### src/rtl/pq_pkg.sv
// pq_pkg: shared key-value type, empty marker and operation codes for the shift-register priority queue
package pq_pkg;
  localparam int KEY_W = 16;
  localparam int VAL_W = 16;
  typedef struct packed {
    logic [KEY_W-1:0] key;
    logic [VAL_W-1:0] val;
  } kv_t;
  localparam kv_t KV_EMPTY = '{key: '1, val: '0};
  typedef enum logic [1:0] {OP_NONE, OP_ENQ, OP_DEQ, OP_REPLACE} pq_op_t;
endpackage

### src/rtl/sr_pq_ctrl.sv
// sr_pq_ctrl: request/ack front end sequencing enq/deq/replace strobes into a shift-register PQ stage array
// Ports: i_clk, i_rst_n (async active-low); i_enq_req/i_enq_kv/o_enq_ack enqueue handshake;
// i_deq_req/o_deq_ack dequeue handshake, o_deq_valid/o_deq_kv removed entry; i_head_kv stage-1 contents;
// o_pq_enq/o_pq_deq/o_pq_replace/o_pq_kvi stage-array controls; o_count/o_full/o_empty occupancy.
module sr_pq_ctrl
  import pq_pkg::*;
#(
  parameter int DEPTH = 8,
  localparam int CW = $clog2(DEPTH + 1)
) (
  input  logic          i_clk,
  input  logic          i_rst_n,
  input  logic          i_enq_req,
  input  kv_t           i_enq_kv,
  output logic          o_enq_ack,
  input  logic          i_deq_req,
  output logic          o_deq_ack,
  output logic          o_deq_valid,
  output kv_t           o_deq_kv,
  input  kv_t           i_head_kv,
  output logic          o_pq_enq,
  output logic          o_pq_deq,
  output logic          o_pq_replace,
  output kv_t           o_pq_kvi,
  output logic [CW-1:0] o_count,
  output logic          o_full,
  output logic          o_empty
);
  typedef enum logic {S_IDLE, S_ISSUE} state_t;
  state_t        r_state, w_next;
  pq_op_t        r_op, w_op;
  kv_t           r_kvi, r_deq_kv;
  logic          r_deq_valid;
  logic [CW-1:0] r_count;
  logic          w_issue, w_start;
  assign o_full   = r_count == CW'(DEPTH);
  assign o_empty  = r_count == '0;
  assign o_count  = r_count;
  assign o_pq_kvi = r_kvi;
  assign o_deq_valid = r_deq_valid;
  assign o_deq_kv    = r_deq_kv;
  // An enqueue alone against a full array stays pending; paired with a dequeue it becomes a replace.
  always_comb
    w_op = (i_enq_req && i_deq_req) ? OP_REPLACE :
           i_deq_req               ? OP_DEQ :
           (i_enq_req && !o_full)  ? OP_ENQ : OP_NONE;
  assign w_start = r_state == S_IDLE && w_op != OP_NONE;
  always_ff @(posedge i_clk or negedge i_rst_n)
    if (!i_rst_n) r_state <= S_IDLE;
    else          r_state <= w_next;
  always_comb
    w_next = w_start ? S_ISSUE : S_IDLE;
  // Empty-queue deq/replace are acked without touching the stage array.
  always_comb begin
    w_issue      = r_state == S_ISSUE;
    o_pq_enq     = w_issue && r_op == OP_ENQ;
    o_pq_deq     = w_issue && r_op == OP_DEQ && !o_empty;
    o_pq_replace = w_issue && r_op == OP_REPLACE && !o_empty;
    o_enq_ack    = w_issue && (r_op == OP_ENQ || r_op == OP_REPLACE);
    o_deq_ack    = w_issue && (r_op == OP_DEQ || r_op == OP_REPLACE);
  end
  always_ff @(posedge i_clk or negedge i_rst_n)
    if (!i_rst_n) begin
      r_op        <= OP_NONE;
      r_kvi       <= KV_EMPTY;
      r_deq_valid <= 1'b0;
      r_deq_kv    <= KV_EMPTY;
      r_count     <= '0;
    end else begin
      if (w_start) begin
        r_op  <= w_op;
        r_kvi <= i_enq_kv;
      end
      r_deq_valid <= o_deq_ack;
      // head is sampled before the stage array shifts on this same edge
      if (o_deq_ack)
        r_deq_kv <= !o_empty ? i_head_kv : r_op == OP_REPLACE ? r_kvi : KV_EMPTY;
      if (o_pq_enq && !o_full)
        r_count <= r_count + 1'b1;
      else if (o_pq_deq && !o_empty)
        r_count <= r_count - 1'b1;
    end
endmodule

### config.mk
export PLATFORM = asap7
export DESIGN_NAME = sr_pq_ctrl
export DESIGN_NICKNAME = d
export VERILOG_FILES = /design/src/rtl/pq_pkg.sv /design/src/rtl/sr_pq_ctrl.sv
export SDC_FILE = /design/constraint.sdc
export NUM_CORES = 1
export LEC_CHECK = 0
export BUFFER_PORTS_ARGS = -buffer_cell BUFx3_ASAP7_75t_R
export CAP_MARGIN = 20
export CORE_UTILIZATION = 45
export CORNER = WC
export DETAILED_ROUTE_END_ITERATION = 10
export GPL_TIMING_DRIVEN = 0
export PLACE_DENSITY = 0.77
export SLEW_MARGIN = 20
export SYNTH_ARGS = -nofsm -noshare
export SYNTH_HDL_FRONTEND = slang
export SYNTH_SLANG_ARGS = --single-unit
### constraint.sdc
# times in ps, capacitances in fF
create_clock -name i_clk -period 430 [get_ports i_clk]
set_input_delay 21.5 -clock i_clk [delete_from_list [all_inputs] [get_ports i_clk]]
set_output_delay 21.5 -clock i_clk [all_outputs]
set_load 1 [all_outputs]
Word level (Yosys, flattened, before mapping)
Index checks and enable logic that the tools add are counted.
{"block": "word_totals", "memories": 0, "mem_bits_rw": 0, "romBits": 0, "register_bits": 72, "in_bits": 68, "latchBits": 0}
{"block": "classes", "n_mul": 0, "order_cmp": 0, "eq_ne": 4, "bitwise_logic": 1, "reduce_logical": 19, "shifts": 0, "mux": 8, "div_mod_pow": 0, "add_sub_neg": 2}
{"cell": "32-bit two-way mux", "n": 2}
{"cell": "1-bit logical AND", "n": 12}
{"cell": "4-bit two-way mux", "n": 2}
{"cell": "4-bit by 1-bit adder with 4-bit output (second input constant)", "n": 1}
{"cell": "2-bit equality test (second input constant)", "n": 2}
{"cell": "4-bit equality test (second input constant)", "n": 1}
{"cell": "4-bit zero test", "n": 1}
{"cell": "2-bit two-way mux", "n": 2}
{"cell": "2-bit nonzero test", "n": 2}
{"cell": "4-bit by 1-bit subtractor with 4-bit output (second input constant)", "n": 1}
{"cell": "2-bit by 1-bit equality test with 1-bit output (second input constant)", "n": 1}
{"cell": "1-bit zero test", "n": 2}
{"cell": "1-bit logical OR", "n": 2}
{"cell": "1-bit two-way mux", "n": 2}
{"cell": "1-bit inverter", "n": 1}

Depth between registers and ports, before layout
Gate-level depths: netlist of the first run.
{"block": "logic_depth", "depth_word": 9, "mapped_depth": 9, "ltp_nobuf": 6}

Worst setup path before layout of the first run
No wires, ideal clock.
{"block": "synth_timing", "path_kind": "reg2reg", "start": "register r_count[0] (netlist: o_count[0])", "end": "register r_deq_kv, in the netlist o_deq_kv[6]", "stages_incl_launch_ff": 9, "setup_time_ps": 34.1, "n_path_buf": 2, "arrival_time_ps": 361.3, "slack_ps": 34.6, "synth_period_minus_slack_ps": 395.4, "cell_sequence": "DFFASRHQNx1 AND3x2 NAND2x2 INVx4 BUFx12f BUFx12f AND3x1 AO21x1 OA21x2"}
{"block": "synth_between", "elab_chain_cells": 2}
{"item": "from (decl)", "line": "sr_pq_ctrl.sv:34", "rtl": "logic [CW-1:0] r_count;"}
{"item": "from (signal assigned)", "line": "sr_pq_ctrl.sv:79", "rtl": "r_count <= r_count + 1'b1;"}
{"item": "from (signal assigned)", "line": "sr_pq_ctrl.sv:81", "rtl": "r_count <= r_count - 1'b1;"}
{"item": "4-bit zero test", "line": "sr_pq_ctrl.sv:37", "rtl": "assign o_empty = r_count == '0;"}
{"item": "named net o_empty", "line": "sr_pq_ctrl.sv:27", "rtl": "output logic o_empty"}
{"item": "32-bit two-way mux", "line": "sr_pq_ctrl.sv:77", "rtl": "r_deq_kv <= !o_empty ? i_head_kv : r_op == OP_REPLACE ? r_kvi : KV_EMPTY;"}
{"item": "to (signal assigned)", "line": "sr_pq_ctrl.sv:77"}
{"item": "to (decl)", "line": "sr_pq_ctrl.sv:32", "rtl": "kv_t r_kvi, r_deq_kv;"}
The timed path passes the listed nets, and every way through them passes these cells.
A chain may end at the register's enable or synchronous reset.

Final worst setup path of the first run
{"block": "layout_timing", "start": "register r_count[2] (netlist: o_count[2])", "end": "output o_pq_replace"}
{"block": "layout_between", "elab_chain_cells": 3}
{"item": "4-bit zero test", "line": "sr_pq_ctrl.sv:37"}
{"item": "1-bit zero test", "line": "sr_pq_ctrl.sv:58", "rtl": "o_pq_replace = w_issue && r_op == OP_REPLACE && !o_empty;"}
{"item": "1-bit logical AND", "line": "sr_pq_ctrl.sv:58"}
{"item": "to (decl)", "line": "sr_pq_ctrl.sv:23", "rtl": "output logic o_pq_replace,"}
Every way passes these cells.

==> results of run 1 <==
-- where the power goes --
part | leakage, nW | internal [mW] | total (mW) | switching, mW
registers | 180 | 0.238 | 0.271 | 0.0331
clock network | 34.4 | 0.0608 | 0.116 | 0.0549
logic | 661 | 0.212 | 0.393 | 0.181
total | 876 | 0.510 | 0.780 | 0.269
-- stage by stage --
step / util / std cells
3_3_place_gp: 0.612 / 665
4_1_cts: 0.685 / 763
6_report: 0.696 / 782
2_1_floorplan: - / 442
3_5_place_dp: 0.618 / 667
5_1_grt: 0.696 / 782
-- placed cells by master, fill, tap and decap left out, types with 4 or more instances in the layout --
master | synthesis | routed
NAND2x1 | 21 | 21
OA211x2 | 33 | 33
INVx2 | 1 | 4
BUFx4 | 0 | 9
OAI22x1 | 16 | 16
AO21x1 | 51 | 51
OA21x2 | 16 | 16
BUFx3 | 2 | 146
TIEHIx1 | 1 | 72
DFFASRHQNx1 | 72 | 72
INVx1 | 72 | 70
AND2x2 | 5 | 5
AND3x1 | 18 | 18
BUFx2 | 18 | 115
AOI21x1 | 16 | 16
BUFx12f | 4 | 4
-- flip-flops by register name (all words and copies together) (netlist names) --
register / flops
r_op: 2
o_count: 4
o_deq_valid: 1
o_pq_kvi: 32
o_deq_kv: 32
r_state: 1
-- worst register-to-register path: cells and delay by family, from the launching register on --
kind,cells,stage delay [ps]
buffers and inverters,2,119
and+or+nand+nor,1,26
DFF,1,96
AOI/OAI and AO/OA,3,139
-- layout make-up --
class,count,share of cell area
tie cells,72,0.0384
well taps,80,0.0284
clock inverters,3,0.00284
clock buffers,13,0.0208
repair inverters,1,0.000711
plain buffers,26,0.0357
multi-input cells,196,0.250
flip-flops and latches,72,0.333
inverters,74,0.0405
repair buffers,245,0.250
-- synthesized netlist by cell type (all sizes together), types with 3 or more instances --
library cell and count:
INV 74, NAND2 22, DFFASRHQN 72, AO32 3, AND3 19, AOI21 16
AO21 51, OAI22 16, NOR2 3, XNOR2 3, OA211 33, BUF 28
OA21 16, AND2 5
-- cell families (layout without fill, tap and decap cells) --
| kind of cell | count (synthesis) | after routing |
|---|---|---|
| other | 1 | 72 |
| buffers and inverters | 102 | 362 |
| XOR/XNOR | 3 | 3 |
| AND/OR/NAND/NOR | 55 | 55 |
| AO/OA/AOI/OAI | 138 | 138 |
| flip-flops | 72 | 72 |
-- how the worst min path moves through the flow --
stage,from,to,slack (ps)
after global placement,i_head_kv[27],o_deq_kv[27]$_DFFE_PN1P_,58
after detailed placement,i_rst_n,o_deq_kv[5]$_DFFE_PN0P_,29
after CTS,i_enq_kv[12],o_pq_kvi[12]$_DFFE_PN0P_,0.1
after floorplan,i_rst_n,o_deq_kv[16]$_DFFE_PN1P_,-21
final,i_head_kv[18],o_deq_kv[18]$_DFFE_PN1P_,10
after global routing,i_head_kv[21],o_deq_kv[21]$_DFFE_PN1P_,6
-- per-layer routing --
metal	vias to the layer above	part of all wire	GRT usage
M7	-	0	0
M6	0	0	0
M5	0	0.060	0.0425
M4	96	0.14	0.0361
M3	384	0.49	0.208
M2	2536	0.31	0.225
M1	1809	-	-
-- timing repair --
item                                    4_1_cts  5_1_grt
gates cloned                                  0        1
setup buffers                                 7        8
endpoints found under the setup margin       13       33
hold buffers                                 74       11
endpoints found under the hold margin       127       11
resized for setup                            10        1
==> metrics.md, run 1 <==
| Metric | Value |
|---|---|
| Crit. End Element | primary output |
| CP max stage delay | 107 ps |
| Reg2reg start | o_count[1]$_DFFE_PN0P_ |
| Vias in the first global route | 4,677 |
| Critical path depth | 6 |
| Fillers | 624 |
| Dominant cell type by area after synthesis | DFFASRHQNx1 |
| Chip Height | 13.0 um |
| Footprint of the multi-input gates | 20.5 sq um |
| Syn_area_per_cell | 0.146 sq um |
| Minimum clock period | 409 ps |
| H-tree depth | 3 |
| First-pass GRT wire length | 2220 um |
| Max-Cap Viols | 0 |
| CP delay by family, top | simple AND/OR/NAND/NOR gates |
| DR WL/cell | 1.83 um |
| Worst endpoint required time | 409 ps |
| CP max FO | 5 |
| Critical Path Source | o_count[2]$_DFFE_PN0P_ |
| FMAX | 2.44 GHz |
| Compound-Gate Fraction of Synth Area | 0.276 |
| Ys async rst share | 1.00 |
| Final setup fails | 0 |
| #FFs+latches synth | 72 |
| Final Cell Area | 82.0 sq um |
| Synthesized area | 54.2 sq um |
| Crit Path Class | reg -> out |
| Pleak | 876 nW |
| Seq/Total Area, Yosys | 0.504 |
| Power density over the cells | 9510 mW/mm^2 |
| Crit start category | register |
| Clock Sinks | 72 |
| Worst hold margin | 10.0 ps |
| Nets | 765 |
| Worst-Skew Late Latency | 91 ps |
| Simple-Gate Fraction of Synth Area | 0.0918 |
| Worst setup endpoint | o_pq_replace |
| Starting Density | 0.460 |
| Area share of xor/xnor cells in the synthesized design | 0.00942 |
| PnR worst setup slack | 20.6 ps |
| Crit-path slowest cell | DFFASRHQNx1 |
| Synth area leaders | DFFASRHQNx1, AO21x1, OA211x2 |
| IO buf count | 143 |
| Clock Skew | 6.73 ps |
| Synth unique cells | 30 |
| Std cell rows | 40 |
| Largest net degree at the start of global routing | 33 |
| Count of antenna-violating nets left after detailed routing | 0 |
| WHS Path Cells | 5 |
| Pre-antenna DRT Iters | 3 |
| Arrival @ worst endpoint | 388 ps |
| Layout area overhead | 51.5% |
| CORE AREA | 118 sq um |
| DP Area | 72.8 sq um |
| Ports | 144 |
| Storage element area | 27.3 sq um |
| Via density | 6.17 |
| Root buffer cell | BUFx4 |
| Clock transition at the registers of the reported paths | 35 ps |
| Post-place setup slack | 4.50 ps |
| Grt ovf | 0 |
| Slew Limit Fails | 0 |
| CP Buf/Inv Count | 2 |
| YS warnings | 1 |
| Die area | 168 sq um |
| Max transition margin | 0.621 |
| HP Class | in -> reg |
| Area fraction of the dominant cell type after synthesis | 0.504 |
| Cell count after synthesis | 371 |
| CTS tree | done |
| Layout cell share with drive strength beyond 1 | 0.503 |
| Die width | 13.0 um |
| M2 WL | 447 um |
| Detail Route M3 WL | 700 um |
| Worst R2R Setup Slack | 21 ps |
| Reg-to-Reg End | o_pq_kvi[11]$_DFFE_PN0P_ |
| Final WL | 1430 um |
| Least-Margin Pin Slew | 121 ps |
| Gr usage total | 0.104 |
| Status | finished, final reports clean |
| CTS buffer count | 9 |
| Routability cong. | 0.540 |
| Via count | 4,825 |
| Final hold vios | 0 |
| Wire length on M4 | 199 um |
| CP cell instances | AND3x4 > NAND2x2 > INVx4 > NOR2x2 > AND2x2 > BUFx3 |
| Period Utilization, post-route | 0.952 |
| Initial DRC count | 106 |
| DRC Markers | 0 |
| Worst R2R Path Depth | 6 |
| ANT cells | 0 |
| Placed wire-length estimate | 1020 um |
| Maximum vdd drop | 5.73 mV |
| Adder-Cell Fraction of Synth Area | 0 |
| Synth Flop Type | DFFASRHQNx1 |
| Max clock buf depth | 2 |
| Largest family of logic cells by synthesized area | compound AO/OA/AOI/OAI gates |
| Total negative slack | 0 ps |
| Total power | 0.780 mW |
| RSZ-0062 raised after global routing | false |
No activity file was read; power rests on OpenSTA's default activity.
==> run 2, diff against run 1 <==
CORE_UTILIZATION = 52   (was 45)
PLACE_DENSITY = 0.86   (was 0.77)
==> metrics.md, run 2 (synthesis results as in run 1) <==
| Metric | Value |
|---|---|
| Count of antenna-violating nets left after detailed routing | 0 |
| Pleak | 892 nW |
| Routability cong. | 0.551 |
| H-tree depth | 3 |
| Crit. End Element | register |
| Clock Skew | 11.5 ps |
| Maximum vdd drop | 4.34 mV |
| Max transition margin | 0.417 |
| HP Class | in -> reg |
| First-pass GRT wire length | 2350 um |
| Inst Count DP | 661 |
| Via density | 6.37 |
| Finished Core Util | 0.822 |
| Slew Limit Fails | 0 |
| DR WL/cell | 1.91 um |
| Std cell rows | 37 |
| Layout area overhead | 54.0% |
| RSZ-0062 raised after global routing | false |
| Layout cell share with drive strength beyond 1 | 0.521 |
| Arrival @ worst endpoint | 487 ps |
| Combinational Power Share | 0.527 |
| Total power | 0.779 mW |
| Least-Margin Pin Slew | 186 ps |
| Final WL | 1530 um |
| Ports | 144 |
| Switch share | 0.354 |
| Grt ovf | 0 |
| Period Utilization, post-route | 0.975 |
| Largest net degree at the start of global routing | 27 |
| Placed wire-length estimate | 1010 um |
| Starting Density | 0.534 |
| Status | finished, final reports clean |
| CTS buffer count | 9 |
| Nets | 791 |
| Power density over the cells | 9340 mW/mm^2 |
| Most frequent cells in the layout | BUFx2, BUFx3, DFFASRHQNx1, TIEHIx1, INVx1 |
| ANT cells | 0 |
| Post-route insts no fill | 802 |
| Most common cell after layout, fill and taps aside | BUFx2 |
| Clock power frac | 0.125 |
| Vias in the first global route | 4,981 |
| Gr usage total | 0.122 |
| Chip Height | 12.2 um |
| P_sw | 0.276 mW |
| Final setup fails | 0 |
| DRC Markers | 0 |
| Total negative slack | 0 ps |
| Worst endpoint required time | 498 ps |
| Flop pwr share | 0.348 |
| Clock transition at the registers of the reported paths | 57 ps |
| CTS tree | done |
| CP max FO | 9 |
| IO buf count | 143 |
| WHS Path Cells | 4 |
| Pre-antenna DRT Iters | 4 |
| Die area | 149 sq um |
| Initial DRC count | 68 |
| Max-Cap Viols | 0 |
| Worst-Skew Late Latency | 97 ps |
| Final hold vios | 0 |
| Via count | 5,106 |
| Root buffer cell | BUFx2 |
| Worst R2R Path Depth | 8 |
| Die width | 12.2 um |
| Crit start category | register |
| Crit Path Class | reg -> reg |
| Pint | 0.503 mW |
| Max clock buf depth | 2 |
| Clock Sinks | 72 |
| CORE AREA | 101 sq um |
| FMAX | 2.38 GHz |
| Minimum clock period | 419 ps |
## run 2: changes by cell type in the layout (fill, tap and decap cells not counted)
cell	delta
BUFx2	+36
BUFx4	-9
BUFx3	+3
INVx3	-2
BUFx10	-1
INVx2	-1
## run 2: area by class of cell
cell class | count | area (sq um)
flip-flops and latches | 72 | 27.3
repair buffers | 272 | 22.4
multi-input cells | 196 | 20.5
fillers | 429 | 18.0
inverters | 74 | 3.32
tie cells | 72 | 3.15
plain buffers | 26 | 2.97
well taps | 74 | 2.16
clock buffers | 15 | 1.46
clock inverters | 1 | 0.0875
## run 2: critical path, stage by stage, from the launching register on
cell and delay [ps]:
DFFASRHQNx1 98, OR2x2 35, BUFx3 40, INVx2 20, BUFx6f 30, BUFx2 55, AND4x1 44, OAI21x1 18
AND4x1 45
## run 2: layer usage
metal,share of wire,wire length [um],global-route usage
M2,0.28,433,0.237
M3,0.53,812,0.268
M4,0.12,181,0.0348
M5,0.067,102,0.0578
M6,0,0,0
M7,0,0,0
## run 2: through the flow
| stage | hold WS, ps | worst slack (ps) | area (sq um) |
|---|---|---|---|
| floorplan | -21.3 | 34.6 | 57.3 |
| global placement | 58.1 | 10.0 | 71.9 |
| detailed placement | 38.9 | 5.62 | 72.6 |
| CTS | 0.0582 | -3.61 | 81.9 |
| global route | -0.553 | 0.958 | 83.4 |
| finish | 6.03 | 10.6 | 83.4 |
## run 2: final timing paths
kind / startpoint / to / slack [ps]
worst max-delay path: r_state$_DFF_PN0_ / o_count[2]$_DFFE_PN0P_ / 11
worst min-delay path: i_head_kv[0] / o_deq_kv[0]$_DFFE_PN0P_ / 6
worst max register to register: r_state$_DFF_PN0_ / o_count[2]$_DFFE_PN0P_ / 11
worst min register to register: o_pq_kvi[23]$_DFFE_PN1P_ / o_deq_kv[23]$_DFFE_PN1P_ / 73
max in group asynchronous: i_rst_n / o_deq_kv[18]$_DFFE_PN1P_ / 255
min in group asynchronous: i_rst_n / o_pq_kvi[7]$_DFFE_PN0P_ / 23
## run 2: power by group through the flow
| stage | registers (mW) | clock network (mW) | logic [mW] |
|---|---|---|---|
| 2_1_floorplan | 0.274 | 0 | 0.234 |
| 3_3_place_gp | 0.278 | 0 | 0.362 |
| 3_5_place_dp | 0.280 | 0 | 0.368 |
| 4_1_cts | 0.270 | 0.0961 | 0.406 |
| 5_1_grt | 0.275 | 0.102 | 0.429 |
| 6_report | 0.271 | 0.0972 | 0.411 |
## run 2: repair_timing
item                                    4_1_cts  5_1_grt
setup buffers                                10        1
pin swaps                                     0        1
hold buffers                                 96       20
endpoints found under the setup margin       10       37
endpoints found under the hold margin       137       20
gates resized for setup                       7        7
